### src/rtl/frq_divider_multi.sv
// rtl/frq_divider_multi.sv - multi-channel select-controlled clock divider, glitch-free boundary updates
module frq_divider_multi #(
    parameter int N_CH       = 2,
    parameter int SEL_W      = 5,
    parameter int HALF_SHIFT = 0
) (
    input  logic                    clk,
    input  logic                    reset_n,
    input  logic                    en,
    input  logic [N_CH*SEL_W-1:0]   sel,
    input  logic [N_CH-1:0]         pulse_mode,
    output logic [N_CH-1:0]         clk_out,
    output logic [N_CH-1:0]         period_tick,
    output logic [N_CH-1:0]         active
);
    localparam int CNT_W = SEL_W + HALF_SHIFT + 1;

    typedef enum logic {S_OFF, S_RUN} state_t;

    for (genvar c = 0; c < N_CH; c++) begin : g_ch
        state_t             state_q, state_d;
        logic [SEL_W-1:0]   sel_q, sel_d, sel_in;
        logic               mode_q, mode_d;
        logic [CNT_W-1:0]   cnt_q, cnt_d;
        logic [CNT_W-1:0]   half_q, last_q, half_d;
        logic               clk_q, clk_d, tick_q, tick_d, act_q, act_d;
        logic               start;

        assign sel_in = sel[c*SEL_W +: SEL_W];
        assign start  = en && (sel_in != '0);
        assign half_q = CNT_W'(sel_q) << HALF_SHIFT;
        assign last_q = (half_q << 1) - CNT_W'(1);
        assign half_d = CNT_W'(sel_d) << HALF_SHIFT;

        always_comb begin
            state_d = state_q;
            sel_d   = sel_q;
            mode_d  = mode_q;
            cnt_d   = cnt_q;
            case (state_q)
                S_OFF: begin
                    if (start) begin
                        state_d = S_RUN;
                        sel_d   = sel_in;
                        mode_d  = pulse_mode[c];
                        cnt_d   = '0;
                    end
                end
                S_RUN: begin
                    // Inputs are only honoured at the end of a full period
                    if (cnt_q == last_q) begin
                        cnt_d = '0;
                        if (start) begin
                            sel_d  = sel_in;
                            mode_d = pulse_mode[c];
                        end else begin
                            state_d = S_OFF;
                        end
                    end else begin
                        cnt_d = cnt_q + CNT_W'(1);
                    end
                end
                default: state_d = S_OFF;
            endcase

            // Outputs are registered from the next-state view so they line up with cnt
            act_d  = (state_d == S_RUN);
            tick_d = act_d && (cnt_d == '0);
            clk_d  = act_d && (mode_d ? (cnt_d == '0) : (cnt_d < half_d));
        end

        always_ff @(posedge clk or negedge reset_n) begin
            if (!reset_n) begin
                state_q <= S_OFF;
                sel_q   <= '0;
                mode_q  <= 1'b0;
                cnt_q   <= '0;
                clk_q   <= 1'b0;
                tick_q  <= 1'b0;
                act_q   <= 1'b0;
            end else begin
                state_q <= state_d;
                sel_q   <= sel_d;
                mode_q  <= mode_d;
                cnt_q   <= cnt_d;
                clk_q   <= clk_d;
                tick_q  <= tick_d;
                act_q   <= act_d;
            end
        end

        assign clk_out[c]     = clk_q;
        assign period_tick[c] = tick_q;
        assign active[c]      = act_q;
    end

endmodule

### config.mk
export PLATFORM = asap7
export DESIGN_NAME = frq_divider_multi
export DESIGN_NICKNAME = d
export VERILOG_FILES = /design/src/rtl/frq_divider_multi.sv
export SDC_FILE = /design/constraint.sdc
export NUM_CORES = 1
export LEC_CHECK = 0
export BUFFER_PORTS_ARGS = -buffer_cell BUFx4_ASAP7_75t_R
export CORE_ASPECT_RATIO = 0.8
export CORE_UTILIZATION = 40
export CORNER = BC
export DETAILED_ROUTE_END_ITERATION = 8
export SLEW_MARGIN = 20
export SYNTH_ARGS = -nofsm -noshare
export SYNTH_HDL_FRONTEND = slang
export SYNTH_SLANG_ARGS = --single-unit
### constraint.sdc
# times in ps, capacitances in fF
create_clock -name clk -period 600 [get_ports clk]
set_input_delay 120 -clock clk [delete_from_list [all_inputs] [get_ports clk]]
set_output_delay 120 -clock clk [all_outputs]
set_load 1 [all_outputs]
---- After elaboration in Yosys (flattened, before gate mapping) ----
Index checks and enable logic that the tools add are counted.
word-level totals
  bits in registers ....................... 30
  input bits .............................. 15
  output and inout port bits .............. 6
  word-level logic and storage cells ...... 58
operators by class
  $add $sub $neg .......................... 4
  order comparisons ....................... 2
  eq/ne operators ......................... 2
  mux-type cells .......................... 26
  bitwise logic cells ..................... 2
  reductions and logical operators ........ 10
operators by type and width
  operator                                           number
  2-to-1 mux 6 bit                                   4
  one-hot mux 6 bit (2 select lines)                 2
  2-to-1 mux 5 bit                                   4
  one-hot mux 5 bit (2 select lines)                 2
  adder 6 x 1 -> 6 bit (second input constant)       2
  == test 6 bit                                      2
  zero test 6 bit                                    2
  < comparator 6 x 5 -> 1 bit                        2
  subtractor 6 x 1 -> 6 bit (second input constant)  2
  2-to-1 mux 1 bit                                   10
  nonzero test 5 bit                                 2
  one-hot mux 1 bit (2 select lines)                 4
  logical AND 1 bit                                  6
  inverter 1 bit                                     2

---- Depth between registers and ports, before layout ----
Gate-level depths: netlist (run 1).
  depth after elaboration ................. 8
  mapped depth ............................ 11
  gate-level depth less buffers ........... 9

---- Worst setup path after synthesis (run 1) ----
OpenSTA, ideal clock, no wires.
  kind .................................... input -> register
  from .................................... in sel[0]
  to ...................................... reg g_ch[0].clk_q
  setup time .............................. 5.3 ps
  data arrival time ....................... 322.6 ps
  data required time ...................... 594.7 ps
  slack ................................... 272.1 ps
  stages .................................. 8
  buffers on the path ..................... 0
  cells stage by stage .................... OR5x1 -> NAND2x2 -> AOI211x1 -> OA22x2 -> AO221x1 -> AO22x1 -> AO222x2 -> AO22x2
on the way
  cells in the longest elaborated chain, start to end .. 8
  elaborated cells on any way between the ends .. 17
  those cells by class .................... order compare: 1; mux: 12; reduce/logical: 4
ends and longest elaborated chain
  what                                  RTL line  source
  start, declared                       10        input logic [N_CH*SEL_W-1:0] sel,
  nonzero test 5 bit *                  30        assign start = en && (sel_in != '0);
  logical AND 1 bit *                   30
  2-to-1 mux 5 bit *                    42, 53
  2-to-1 mux 5 bit                      51        if (cnt_q == last_q) begin
  one-hot mux 5 bit (2 select lines) *  40        case (state_q)
  named net g_ch[0].sel_d[1]            22        logic [SEL_W-1:0] sel_q, sel_d, sel_in;
  < comparator 6 x 5 -> 1 bit *         69        clk_d = act_d && (mode_d ? (cnt_d == '0) : (cnt_d < half_d));
  2-to-1 mux 1 bit *                    69
  logical AND 1 bit *                   69
  named net g_ch[0].clk_d               26        logic clk_q, clk_d, tick_q, tick_d, act_q, act_d;
  end signal, assigned                  86        clk_q <= clk_d;
  end, declared                         26
The timed path passes the listed nets; every way through them passes the cells marked *.

---- Worst setup path in the final report (run 1) ----
Same ends and word-level chain as after synthesis.

==> impl_summary.md, run 1 <==
Outcome
The run finished with clean final reports.

GRT
After global routing the overflow that remains totals 0. Entering global routing, the biggest net connects 31 pins. The via count of the first global-routing pass is 1862. The wire length of the first global-routing pass is 905 um. The global-route usage over all layers is 6.28%.

Floorplanning
The top-level I/O count is 21. From bottom edge to top edge, the die measures 9.76 um. The area of the core is 73.1 um^2.

The die covers 114 um^2. The width of the die is 11.7 um. The starting density of the core is 41.2%. The number of rows in the core area is 28.

Clock network
The quantity of gates resized following cts is 0. In this run, post-CTS hold repair placed 0 buffers. The clock latency of the later-clocked register in the worst-skew pair is 37 ps. TritonCTS built the clock tree.

The number of setup buffers added after CTS is 0. The maximum clock path buffer count is 2. CTS saw 30 sinks. The number of levels in the clock H-tree is 2. Counting the buffers created by CTS gives 5.

The clock-pin slew on the worst setup and hold paths is 23 ps. The cell chosen for the clock root is BUFx2_ASAP7_75t_R.

STA
Hold timing on the final database bottoms out at a slack of 45.4 ps. The setup-violating endpoint count in the final report is 0. The post-route setup TNS is 0 ps. Subtracting the final worst setup slack from the clock period gives 320 ps. The final max-slew violation count is 0. The share of the cycle needed by the critical path after routing is 53.3%.

Setup repair after global routing left no endpoint under its margin. For this run, the top clock speed supported by timing is 3130 MHz. The final number of hold-violating endpoints is 0. For the pin with the worst max-slew slack, the measured transition is 88.2 ps.

Clock skew on the completed layout was measured at 3.66 ps. The worst-case headroom to the max-slew limit is 72.4%.

Synth
The mean instance size in the synthesized netlist is 0.136 um^2. Counting flops with an async set or reset pin after synthesis yields a share of 100%. The dominant combinational cell family by area after synthesis is simple AND/OR/NAND/NOR gates.

The XOR/XNOR share of the synthesized area is 5.38%. The synthesized design contains 30 register bits. The compound-gate portion of the synthesized area is 23.0%. Sequential elements use 37.8% of the synthesized area.

The warning count from the yosys run is 1. Summing every instance area after synthesis gives 30.1 um^2. The number of distinct library cells after synthesis is 43. The cell count after synthesis came out at 221.

The most used flip-flop cell after synthesis is DFFASRHQNx1_ASAP7_75t_R. The fraction of the mapped netlist area in simple logic gates is 24.5%. The synthesized-area fraction occupied by adder cells is 0.872%.

Final layout
The layout overhead on the synthesized area is 15.8%. The number of nets in the layout is 280. The layout cell share with drive strength beyond 1 is 30.2%. The repair_antennas step left the layout with diodes totalling 0.

The core utilization of the finished layout is 47.7%.

Placement
The global placement routability congestion is 0.582. The HPWL after detailed placement is 440 um. The number of buffers added on ports is 20.

Run
The number of max-cap violations is 0.

Route
The detailed router put a total of 271 um of wire on M2. The remaining number of nets flagged by the antenna check after routing is 0. The DRC marker count from the first detailed-route iteration is 62.

The pre-antenna-repair detailed-routing pass consisted of 4 iterations. Summed over all layers, the routed wires come to 568 um. The detail-routed via count per cell is 6.66. Detailed routing inserted a total of 2137 vias.

The DRC violations left is 0. The average wire per cell in the routed design is 1.77 um. Wire segments on M3 add up to 236 um in the final route. After detailed routing, the M4 layer carries 38 um of wire.

Pwr
The fraction of power consumed by the clock network is 11.4%. The static leakage is 18.0 nW. The worst vdd rail ir drop is 2.61 mV. Dividing total power by cell area gives a power density of 15300 nW/um^2.

Summed over all nets, the switching power comes to 0.214 mW. Sequential cells burn 33.6% of the power. In this run, the combinational gates consume 55.0% of the power. Internal power comes to 0.317 mW. The switching part of the total power is 40.3%.

Setup path
The launching element type of the critical path is an input pin. The type of the worst setup path is input pin to register. The worst setup path is captured at a register. The data arrival time of the worst path is 354 ps.

STA puts the critical path data required time at 634 ps. The peak fanout along the critical path is 9.

Min path
The min-delay analysis places its worst path in the category register to register.
==> registers in the layout, indices dropped and copies added, names as in the netlist <==
register     flops
g_ch.sel_q      10
g_ch.cnt_q      12
g_ch.tick_q      2
g_ch.mode_q      2
g_ch.clk_q       2
g_ch.act_q       2
==> synthesized netlist by cell type, drive strengths merged (2+ instances only) <==
cell type / number / area share [%]
INV: 34 / 4.9
DFFASRHQN: 30 / 38
NAND2: 16 / 4.8
AO21: 15 / 4.4
OA21: 14 / 4.7
BUF: 12 / 3.4
OR3: 12 / 3.6
NOR2: 10 / 2.9
OAI21: 8 / 3.1
OR4: 8 / 2.8
OR2: 7 / 2.0
XOR2: 6 / 3.2
NAND3: 5 / 2.7
AND4: 4 / 1.4
OA211: 4 / 1.5
XNOR2: 4 / 2.1
AND3: 3 / 0.92
AO221: 3 / 1.5
AOI21: 3 / 1.2
NOR3: 3 / 1.6
AND2: 2 / 0.58
AO22: 2 / 0.92
AOI211: 2 / 1.2
MAJ: 2 / 0.87
OA22: 2 / 0.97
OR5: 2 / 0.77
==> layout by cell type, fill, tap and decap left out, types with 2 or more instances in the layout <==
master	Yosys	final
XNOR2x2_ASAP7_75t_R	4	4
INVx1_ASAP7_75t_R	34	34
OR3x1_ASAP7_75t_R	9	9
OA211x2_ASAP7_75t_R	4	4
XOR2x2_ASAP7_75t_R	5	5
NOR2x1_ASAP7_75t_R	10	10
AOI21x1_ASAP7_75t_R	3	3
NAND2x1_ASAP7_75t_R	15	15
MAJx2_ASAP7_75t_R	2	2
AND2x2_ASAP7_75t_R	2	2
OR2x2_ASAP7_75t_R	7	7
BUFx12_ASAP7_75t_R	0	2
NAND3x1_ASAP7_75t_R	5	5
OR3x2_ASAP7_75t_R	3	3
BUFx4_ASAP7_75t_R	0	20
OR4x1_ASAP7_75t_R	7	7
AOI211x1_ASAP7_75t_R	2	2
BUFx2_ASAP7_75t_R	10	5
AO221x1_ASAP7_75t_R	3	3
AND4x1_ASAP7_75t_R	3	3
OAI21x1_ASAP7_75t_R	8	8
AND3x1_ASAP7_75t_R	2	2
NOR3x1_ASAP7_75t_R	3	3
AO21x1_ASAP7_75t_R	14	14
OA22x2_ASAP7_75t_R	2	2
DFFASRHQNx1_ASAP7_75t_R	30	30
OR5x1_ASAP7_75t_R	2	2
TIEHIx1_ASAP7_75t_R	1	30
OA21x2_ASAP7_75t_R	14	14
==> final timing paths <==
check                                 start                to  slack, ps  depth (start not counted)
max in group asynchronous           reset_n  g_ch[1].sel_q[4]        493                          1
min                        g_ch[0].cnt_q[5]  g_ch[0].cnt_q[5]         45                          1
max                                  sel[0]     g_ch[0].clk_q        280                          9
min in group asynchronous           reset_n  g_ch[0].sel_q[0]         88                          1
max reg2reg                g_ch[0].sel_q[0]     g_ch[0].clk_q        293                          9
min reg2reg                g_ch[0].cnt_q[5]  g_ch[0].cnt_q[5]         45                          1
==> cells by family (layout without fill, tap and decap cells) <==
logic type / after synthesis / count (layout)
AO/OA/AOI/OAI: 59 / 59
flip-flops: 30 / 30
buffers and inverters: 46 / 61
other: 1 / 30
XOR/XNOR: 10 / 10
adder cells (fa/ha/maj): 2 / 2
AND/OR/NAND/NOR: 73 / 73
==> area by class of cell <==
type | instances | area (um^2)
fillers | 389 | 38.2
multi-input cells | 144 | 16.2
flip-flops and latches | 30 | 11.4
repair buffers | 20 | 2.04
well taps | 56 | 1.63
inverters | 34 | 1.49
tie cells | 30 | 1.31
clock buffers | 7 | 0.831
==> metrics by stage <==
step | setup WS (ps) | cell area [um^2] | std cells | power, mW
final | 280 | 34.9 | 321 | 0.532
after global routing | 278 | 34.9 | 321 | 0.552
after CTS | 283 | 34.9 | 321 | 0.533
after detailed placement | 242 | 34.0 | 314 | 0.473
after global placement | 247 | 34.0 | 314 | 0.472
after floorplan | 272 | 31.4 | 250 | 0.448
==> per-layer routing <==
metal  global-route usage (%)  share of wire, %  vias up
M1                          -                 -      813
M2                       17.0                48     1205
M3                       10.1                42       94
M4                       1.77               6.7       25
M5                       2.31               3.9        0
M6                          0                 0        0
M7                          0                 0        -
==> worst max-delay path: stages <==
cell and delay [ps]:
BUFx4_ASAP7_75t_R 17, OR5x1_ASAP7_75t_R 41, NAND2x2_ASAP7_75t_R 20, AOI211x1_ASAP7_75t_R 31, OA22x2_ASAP7_75t_R 36, AO221x1_ASAP7_75t_R 21, AO22x1_ASAP7_75t_R 19, AO222x2_ASAP7_75t_R 29
AO22x2_ASAP7_75t_R 18
==> power groups by stage <==
stage	Combinational [mW]	Sequential (mW)	Clock, mW
3_3_place_gp	0.291	0.181	0
5_1_grt	0.305	0.183	0.0637
4_1_cts	0.293	0.179	0.0615
3_5_place_dp	0.292	0.181	0
2_1_floorplan	0.284	0.164	0
6_report	0.293	0.179	0.0606
No activity file was read; power rests on OpenSTA's default activity.
==> run 2: changes to the inputs <==
==> constraint.sdc (replaced) <==
# times in ps, capacitances in fF
create_clock -name clk -period 330 [get_ports clk]
set_input_delay 66 -clock clk [delete_from_list [all_inputs] [get_ports clk]]
set_output_delay 66 -clock clk [all_outputs]
set_load 1 [all_outputs]
==> run 2 against run 1 <==
  * Total power is 82% higher
  * Final area increased by 0.54%
  * Routed wire length shrank 3.2%
  * Clock skew increased by 0.27 ps
  * Worst setup slack got worse by 240 ps
  * Global-route usage fell by 0.22 points
==> impl_summary.md, run 2 (synthesized netlist as in run 1, its figures left out) <==
Outcome
The flow ran to the end, and the final reports show no timing, DRC or antenna violations.

Setup path
The data arrival time of the worst path came to 318 ps (-36 ps). The launching element type of the critical path is a register. The worst setup path is of the register to register kind. The required time at the worst-slack endpoint was 355 ps (-280 ps).

The nature of the critical path endpoint is a register. The peak fanout along the critical path is 7 (-2).

Pwr
The total design power was 0.968 mW (+82%). The static leakage is 18.1 nW (+0.74%). The switching power summed over all nets came to 0.391 mW (+82%).

The internal power component is 0.577 mW (+82%). The logic gate share of total power is 56.1% (+1.1 points). The fraction of power consumed by the clock network is 10.8% (-0.6 points). The part of the total power dissipated in sequential elements is 33.1% (-0.5 points). The worst vdd rail ir drop is 4.94 mV (+89%). The switching part of the total power is 40.4% (+0.078 points). The power density of the placed cells is 27600 nW/um^2 (+81%).

Clock network
The quantity of gates resized following cts was 0 (unchanged). The cell chosen for the clock root is BUFx2_ASAP7_75t_R. The buffers inserted during post-CTS setup optimization is 0 (unchanged). The number of clock sinks was 30 (unchanged). The number of buffers added to fix hold violations after cts is 0 (unchanged). The number of levels in the clock H-tree is 2 (unchanged). The maximum clock path buffer count came to 2 (unchanged).

The clock tree from TritonCTS is done. The clock latency of the later-clocked register in the worst-skew pair is 37 ps (about the same). The number of buffers created by CTS came to 5 (unchanged). The clock-pin slew on the worst setup and hold paths is 20 ps (-2 ps).

Route
The M2 wire length is 261 um (-3.7%). The average wire per cell in the routed design is 1.70 um (-4.1%). The detailed-route wire length is 550 um (-3.2%).

The M3 wire length was 228 um (-3.4%). The DRC violations left was 0 (unchanged). The remaining number of nets flagged by the antenna check after routing was 0 (unchanged). The wire length on M4 came to 38 um (unchanged). The via count of the routed design came to 2133 (-0.19%). The DRC marker count from the first detailed-route iteration is 31 (-50%). The detail-routed via count per cell is 6.58 (-1.1%). The detailed-routing iteration count for the pre-antenna-repair pass came to 4 (unchanged).

Floorplanning
The area of the core came to 73.1 um^2 (unchanged). The area of the die came to 114 um^2 (unchanged). The top-level I/O count is 21 (unchanged). The number of rows in the core area was 28 (unchanged). The chip height is 9.76 um (unchanged). The width of the die is 11.7 um (unchanged). The starting density of the core came to 41.2% (unchanged).

Placement
The number of buffers added on ports is 20 (unchanged). The post-detailed-placement half-perimeter wirelength is 430 um (-2.5%). The global placement routability congestion is 0.590 (+1.4%). The pre-CTS worst setup slack is 38.7 ps (-203 ps). The post-place instance area was 34.2 um^2 (+0.51%).

Final layout
The count of inserted antenna diode cells was 0 (unchanged). The largest registers in the layout are g_ch.cnt_q (12), g_ch.sel_q (10). The flip-flop count of the largest register, all copies and words added came to 12 (unchanged). Leaving out fill and tap cells, the most frequent cells in the layout are 34 x INVx1_ASAP7_75t_R, 30 x DFFASRHQNx1_ASAP7_75t_R, 30 x TIEHIx1_ASAP7_75t_R, 20 x BUFx4_ASAP7_75t_R, 15 x NAND2x1_ASAP7_75t_R.

The post-route cell area is 35.1 um^2 (+0.54%). The leading cell type in the layout, fill and taps excluded is INVx1_ASAP7_75t_R. The number of nets in the layout came to 282 (+0.71%). The layout cell share with drive strength beyond 1 is 31.0% (+0.78 points).

The top register by number of flip-flops is g_ch.cnt_q. From synthesis to final layout, the design area changed by 16.4%.

STA
The final worst-path setup slack is 36.5 ps (-244 ps). The final number of hold-violating endpoints is 0 (unchanged). The post-route setup TNS is 0 ps (unchanged). The fmax is 3410 MHz. The worst-case headroom to the max-slew limit came to 80.3% (+7.9 points).

The final max-slew violation count is 0 (unchanged). The worst-margin pin slew is 62.9 ps (-25.3 ps). The final critical path takes up 88.9% of the cycle. The worst path needs 293 ps of the cycle, external delays included. The setup-violating endpoint count in the final report came to 0 (unchanged).

The setup clock skew after layout is 3.92 ps (+0.265 ps). Setup repair after global routing left no endpoint under its margin.

GRT
The global-route usage over all layers is 6.06% (-0.22 points). The total grt overflow is 0 (unchanged). The M3 track demand over resource in global routing was 9.42% (-0.64 points). The global-route track usage on M2 came to 16.4% (-0.59 points).

The M4 track demand over resource is 1.98% (+0.21 points). The via count of the first global-routing pass is 1892 (+1.6%). The pin count of the biggest net entering global routing came to 31 (unchanged). The wire length of the first global-routing pass was 888 um (-1.9%). The layer with the highest usage is M2.

Min path
The worst hold path belongs to the class input pin to asynchronous set/reset pin.

Run
The number of max-cap violations is 0 (unchanged).
==> run 2: cell count changes in the layout (fill, tap and decap cells not counted), sizes merged <==
| cell | previous run | this run |
|---|---|---|
| BUF | 27 | 30 |
==> run 2: layout make-up <==
type	instances	area [um^2]
inverters	34	1.49
tie cells	30	1.31
repair buffers	22	2.22
multi-input cells	144	16.2
fillers	408	38.0
flip-flops and latches	30	11.4
clock buffers	8	0.846
well taps	56	1.63
==> run 2: through the flow <==
step / utilization (%) / std cells / hold WS, ps
CTS: 48.0 / 324 / 35.1
detailed placement: 46.8 / 316 / 44.4
floorplan: - / 250 / 42.1
finish: 48.0 / 324 / 34.9
global placement: 46.8 / 316 / 45.3
global route: 48.0 / 324 / 34.1
==> run 2: worst max-delay path, stage by stage (launching register included) <==
cell and delay [ps]:
DFFASRHQNx1_ASAP7_75t_R 57, XOR2x2_ASAP7_75t_R 29, OR4x1_ASAP7_75t_R 26, AO33x2_ASAP7_75t_R 33, AOI21x1_ASAP7_75t_R 25, OA21x2_ASAP7_75t_R 25
OA211x2_ASAP7_75t_R 20, AND3x2_ASAP7_75t_R 20, AND4x2_ASAP7_75t_R 27, AO22x2_ASAP7_75t_R 17
==> run 2: final timing paths <==
kind / slack, ps / depth (start not counted) / start / endpoint
max in group asynchronous: 278 / 1 / reset_n / g_ch[0].cnt_q[4]
worst min-delay path: 35 / 1 / reset_n / g_ch[0].cnt_q[0]
worst max-delay path: 37 / 9 / g_ch[0].cnt_q[3] / g_ch[0].clk_q
worst max register to register: 37 / 9 / g_ch[0].cnt_q[3] / g_ch[0].clk_q
worst min register to register: 45 / 1 / g_ch[0].cnt_q[5] / g_ch[0].cnt_q[5]
min in group clk: 45 / 1 / g_ch[0].cnt_q[5] / g_ch[0].cnt_q[5]
==> run 2: power by group through the flow <==
stage	Clock, mW	Sequential (mW)	Combinational (mW)
after floorplan	0	0.298	0.517
final	0.105	0.321	0.543
after detailed placement	0	0.324	0.540
after CTS	0.107	0.320	0.541
after global routing	0.111	0.326	0.567
after global placement	0	0.325	0.540
==> run 2: metal layers <==
metal | vias to the layer above | part of all wire, %
M1 | 818 | -
M2 | 1201 | 47
M3 | 90 | 41
M4 | 24 | 6.9
M5 | 0 | 4.0
M6 | 0 | 0
M7 | - | 0
==> run 3: changes to the inputs <==
--- a/config.mk
+++ b/config.mk
@@ -6,7 +6,6 @@
 export NUM_CORES = 1
 export LEC_CHECK = 0
 export BUFFER_PORTS_ARGS = -buffer_cell BUFx4_ASAP7_75t_R
-export CORE_ASPECT_RATIO = 0.8
 export CORE_UTILIZATION = 40
 export CORNER = BC
 export DETAILED_ROUTE_END_ITERATION = 8
==> run 3 against run 2 <==
  * Core utilization up 0.74 points
  * Die area down 0.19%
  * Non-clock buffer count unchanged
  * Via count up 0.28%
  * Total power about the same
  * Flip-flop and latch count unchanged
  * Worst setup slack worse by 2.6 ps
==> impl_summary.md, run 3 (synthesized netlist as in run 1, its figures left out) <==
Route
The DRC marker count from the first detailed-route iteration is 60 (+94%). The average wire per cell in the routed design is 1.73 um (+1.9%). The detailed-routing iteration count for the pre-antenna-repair pass was 2 (-2). The remaining number of nets flagged by the antenna check after routing came to 0 (unchanged). The DRC violations left came to 0 (unchanged). The detail-routed via count per cell is 6.48 (-1.5%). The via count of the routed design is 2139 (+0.28%).

The detailed-route wire length is 571 um (+3.8%).

Clock network
The number of buffers added to fix hold violations after cts is 0 (unchanged). The clock-pin slew on the worst setup and hold paths is 22 ps (+2 ps). The buffers inserted during post-CTS setup optimization is 0 (unchanged). The cell chosen for the clock root is BUFx2_ASAP7_75t_R. The maximum clock path buffer count is 2 (unchanged). The quantity of gates resized following cts came to 0 (unchanged). TritonCTS built the clock tree. The number of levels in the clock H-tree is 2 (unchanged). The number of clock sinks is 30 (unchanged). The clock latency of the later-clocked register in the worst-skew pair is 37 ps (about the same). The number of buffers created by CTS came to 5 (unchanged).

STA
The final worst-path setup slack is 34.0 ps (-2.56 ps). The fmax is 3380 MHz (-0.87%). The share of the cycle needed by the critical path after routing was 89.7% (+0.78 points). The worst-margin pin slew is 62.0 ps (-0.946 ps). The minimum period implied by the final worst setup slack is 296 ps (+2.56 ps). The setup-violating endpoint count in the final report is 0 (unchanged). The final number of hold-violating endpoints is 0 (unchanged).

The setup clock skew after layout came to 3.34 ps (-0.583 ps). The worst hold slack is 36.1 ps (+1.16 ps). The final max-slew violation count was 0 (unchanged). Setup repair after global routing left no endpoint under its margin. The post-route setup TNS is 0 ps (unchanged).

The worst-case headroom to the max-slew limit was 80.6% (+0.30 points).

GRT
The M4 track demand over resource is 2.34% (+0.36 points). The global-route track usage on M2 is 13.8% (-2.6 points). The global routing stage identified its most utilized layer as M3.

The M3 track demand over resource in global routing is 14.0% (+4.6 points). The wire length of the first global-routing pass was 950 um (+7.0%). The global-route usage over all layers came to 6.61% (+0.55 points). The total grt overflow is 0 (unchanged). The via count of the first global-routing pass is 1999 (+5.7%). The pin count of the biggest net entering global routing is 31 (unchanged).

Setup path
STA classifies the critical path startpoint as a register. The number of buffers and inverters on the critical path is 0 (unchanged). The worst register-to-register path begins at g_ch[0].sel_q[0]. The data arrival time of the worst path was 331 ps (+12 ps). The endpoint identified for the worst register-to-register timing path is g_ch[0].clk_q.

The number of cell instances on the worst register-to-register path is 9 (unchanged). The nature of the critical path endpoint is a register. For this design, the slowest cell found on the critical path is DFFASRHQNx1_ASAP7_75t_R.

The required time at the worst-slack endpoint was 364 ps (+10 ps). The peak per-stage delay on the critical path is 68 ps (+11 ps). The peak fanout along the critical path is 7 (unchanged). The type of the worst setup path is register to register.

The largest delay contributor family on the critical path is compound AO/OA/AOI/OAI gates. Walking the worst path, the cells encountered are NAND3x1 -> NOR2x1 -> OR4x2 -> AO21x2 -> OA22x2 -> AO221x1 -> AO22x1 -> AO222x2 -> AO22x2. The register-to-register path setup slack came to 34 ps (-3 ps).

Final layout
The layout overhead on the synthesized area is 17.0%. The flip-flop count of the largest register, all copies and words added is 12 (unchanged). The core utilization of the finished layout is 48.7% (+0.74 points). The count of inserted antenna diode cells is 0 (unchanged). The leading cell type in the layout, fill and taps excluded is INVx1_ASAP7_75t_R. The layout cell share with drive strength beyond 1 is 31.0% (unchanged).

The top register by number of flip-flops is g_ch.cnt_q. In the final layout, the registers with the most flip-flops are g_ch.cnt_q (12), g_ch.sel_q (10). The number of filler cells placed in the layout was 399 (-2.2%). The number of nets in the layout came to 282 (unchanged). The top cell types in the final layout, fill and taps aside, are 34 x INVx1_ASAP7_75t_R, 30 x DFFASRHQNx1_ASAP7_75t_R, 30 x TIEHIx1_ASAP7_75t_R, 20 x BUFx4_ASAP7_75t_R, 15 x NAND2x1_ASAP7_75t_R.

Outcome
The flow ran to the end, and the final reports show no timing, DRC or antenna violations.

Floorplanning
The chip height is 10.7 um (+9.4%). The top-level I/O count is 21 (unchanged). The starting density of the core is 41.6% (+0.43 points).

The area of the core is 72.3 um^2 (-1.0%). The area of the die is 114 um^2 (-0.19%). The width of the die is 10.7 um (-8.8%). The number of rows in the core area is 31 (+11%).

Min path
The min-delay analysis places its worst path in the category input pin to asynchronous set/reset pin.

Placement
The post-detailed-placement half-perimeter wirelength is 446 um (+3.8%). The global placement routability congestion is 0.556 (-5.8%). The number of buffers added on ports was 20 (unchanged).

The pre-CTS worst setup slack is 34.5 ps (-4.19 ps).

Run
The number of max-cap violations came to 0 (unchanged).

Pwr
The total design power is 0.969 mW (about the same). The static leakage is 18.1 nW (unchanged). The power density of the placed cells is 27500 nW/um^2 (-0.40%). The worst vdd rail ir drop came to 5.06 mV (+2.5%).
==> run 3: cell counts in the layout (fill, tap and decap cells not counted) <==
No cell type changed its count.
==> run 3: worst max path at each step <==
stage                     slack (ps)  depth (start not counted)             to             start
final                             34                          9  g_ch[0].clk_q  g_ch[0].sel_q[0]
after global routing              29                          9  g_ch[0].clk_q  g_ch[0].sel_q[0]
after CTS                         37                          9  g_ch[0].clk_q  g_ch[0].sel_q[0]
after detailed placement          34                          9  g_ch[0].clk_q            sel[0]
after global placement            31                          9  g_ch[0].clk_q            sel[0]
after floorplan                   47                          9  g_ch[0].clk_q  g_ch[0].cnt_q[3]
==> run 3: layer usage <==
metal	wire [um]	vias to the layer above
M7	0	-
M6	0	0
M5	12	0
M4	36	18
M3	306	80
M2	216	1222
M1	-	819
==> run 3: report_power, final <==
part / leakage [nW] / internal (mW) / switching (mW)
clock network: 0.641 / 0.0580 / 0.0476
logic: 13.9 / 0.291 / 0.251
registers: 3.53 / 0.228 / 0.0932
==> run 3: metrics by stage <==
| stage | area [um^2] | std cells |
|---|---|---|
| final | 35.2 | 330 |
| after detailed placement | 34.4 | 322 |
| after global routing | 35.2 | 330 |
| after CTS | 35.2 | 330 |
| after global placement | 34.4 | 322 |
| after floorplan | 31.4 | 250 |
==> run 3: layout make-up <==
class	instances	area (um^2)	share of cell area (%)
Clock buffer	8	0.846	2.40
Tap cell	62	1.81	5.13
Tie cell	30	1.31	3.73
Multi-Input combinational cell	144	16.2	45.9
Inverter	34	1.49	4.22
Sequential cell	30	11.4	32.3
Timing Repair Buffer	22	2.22	6.29
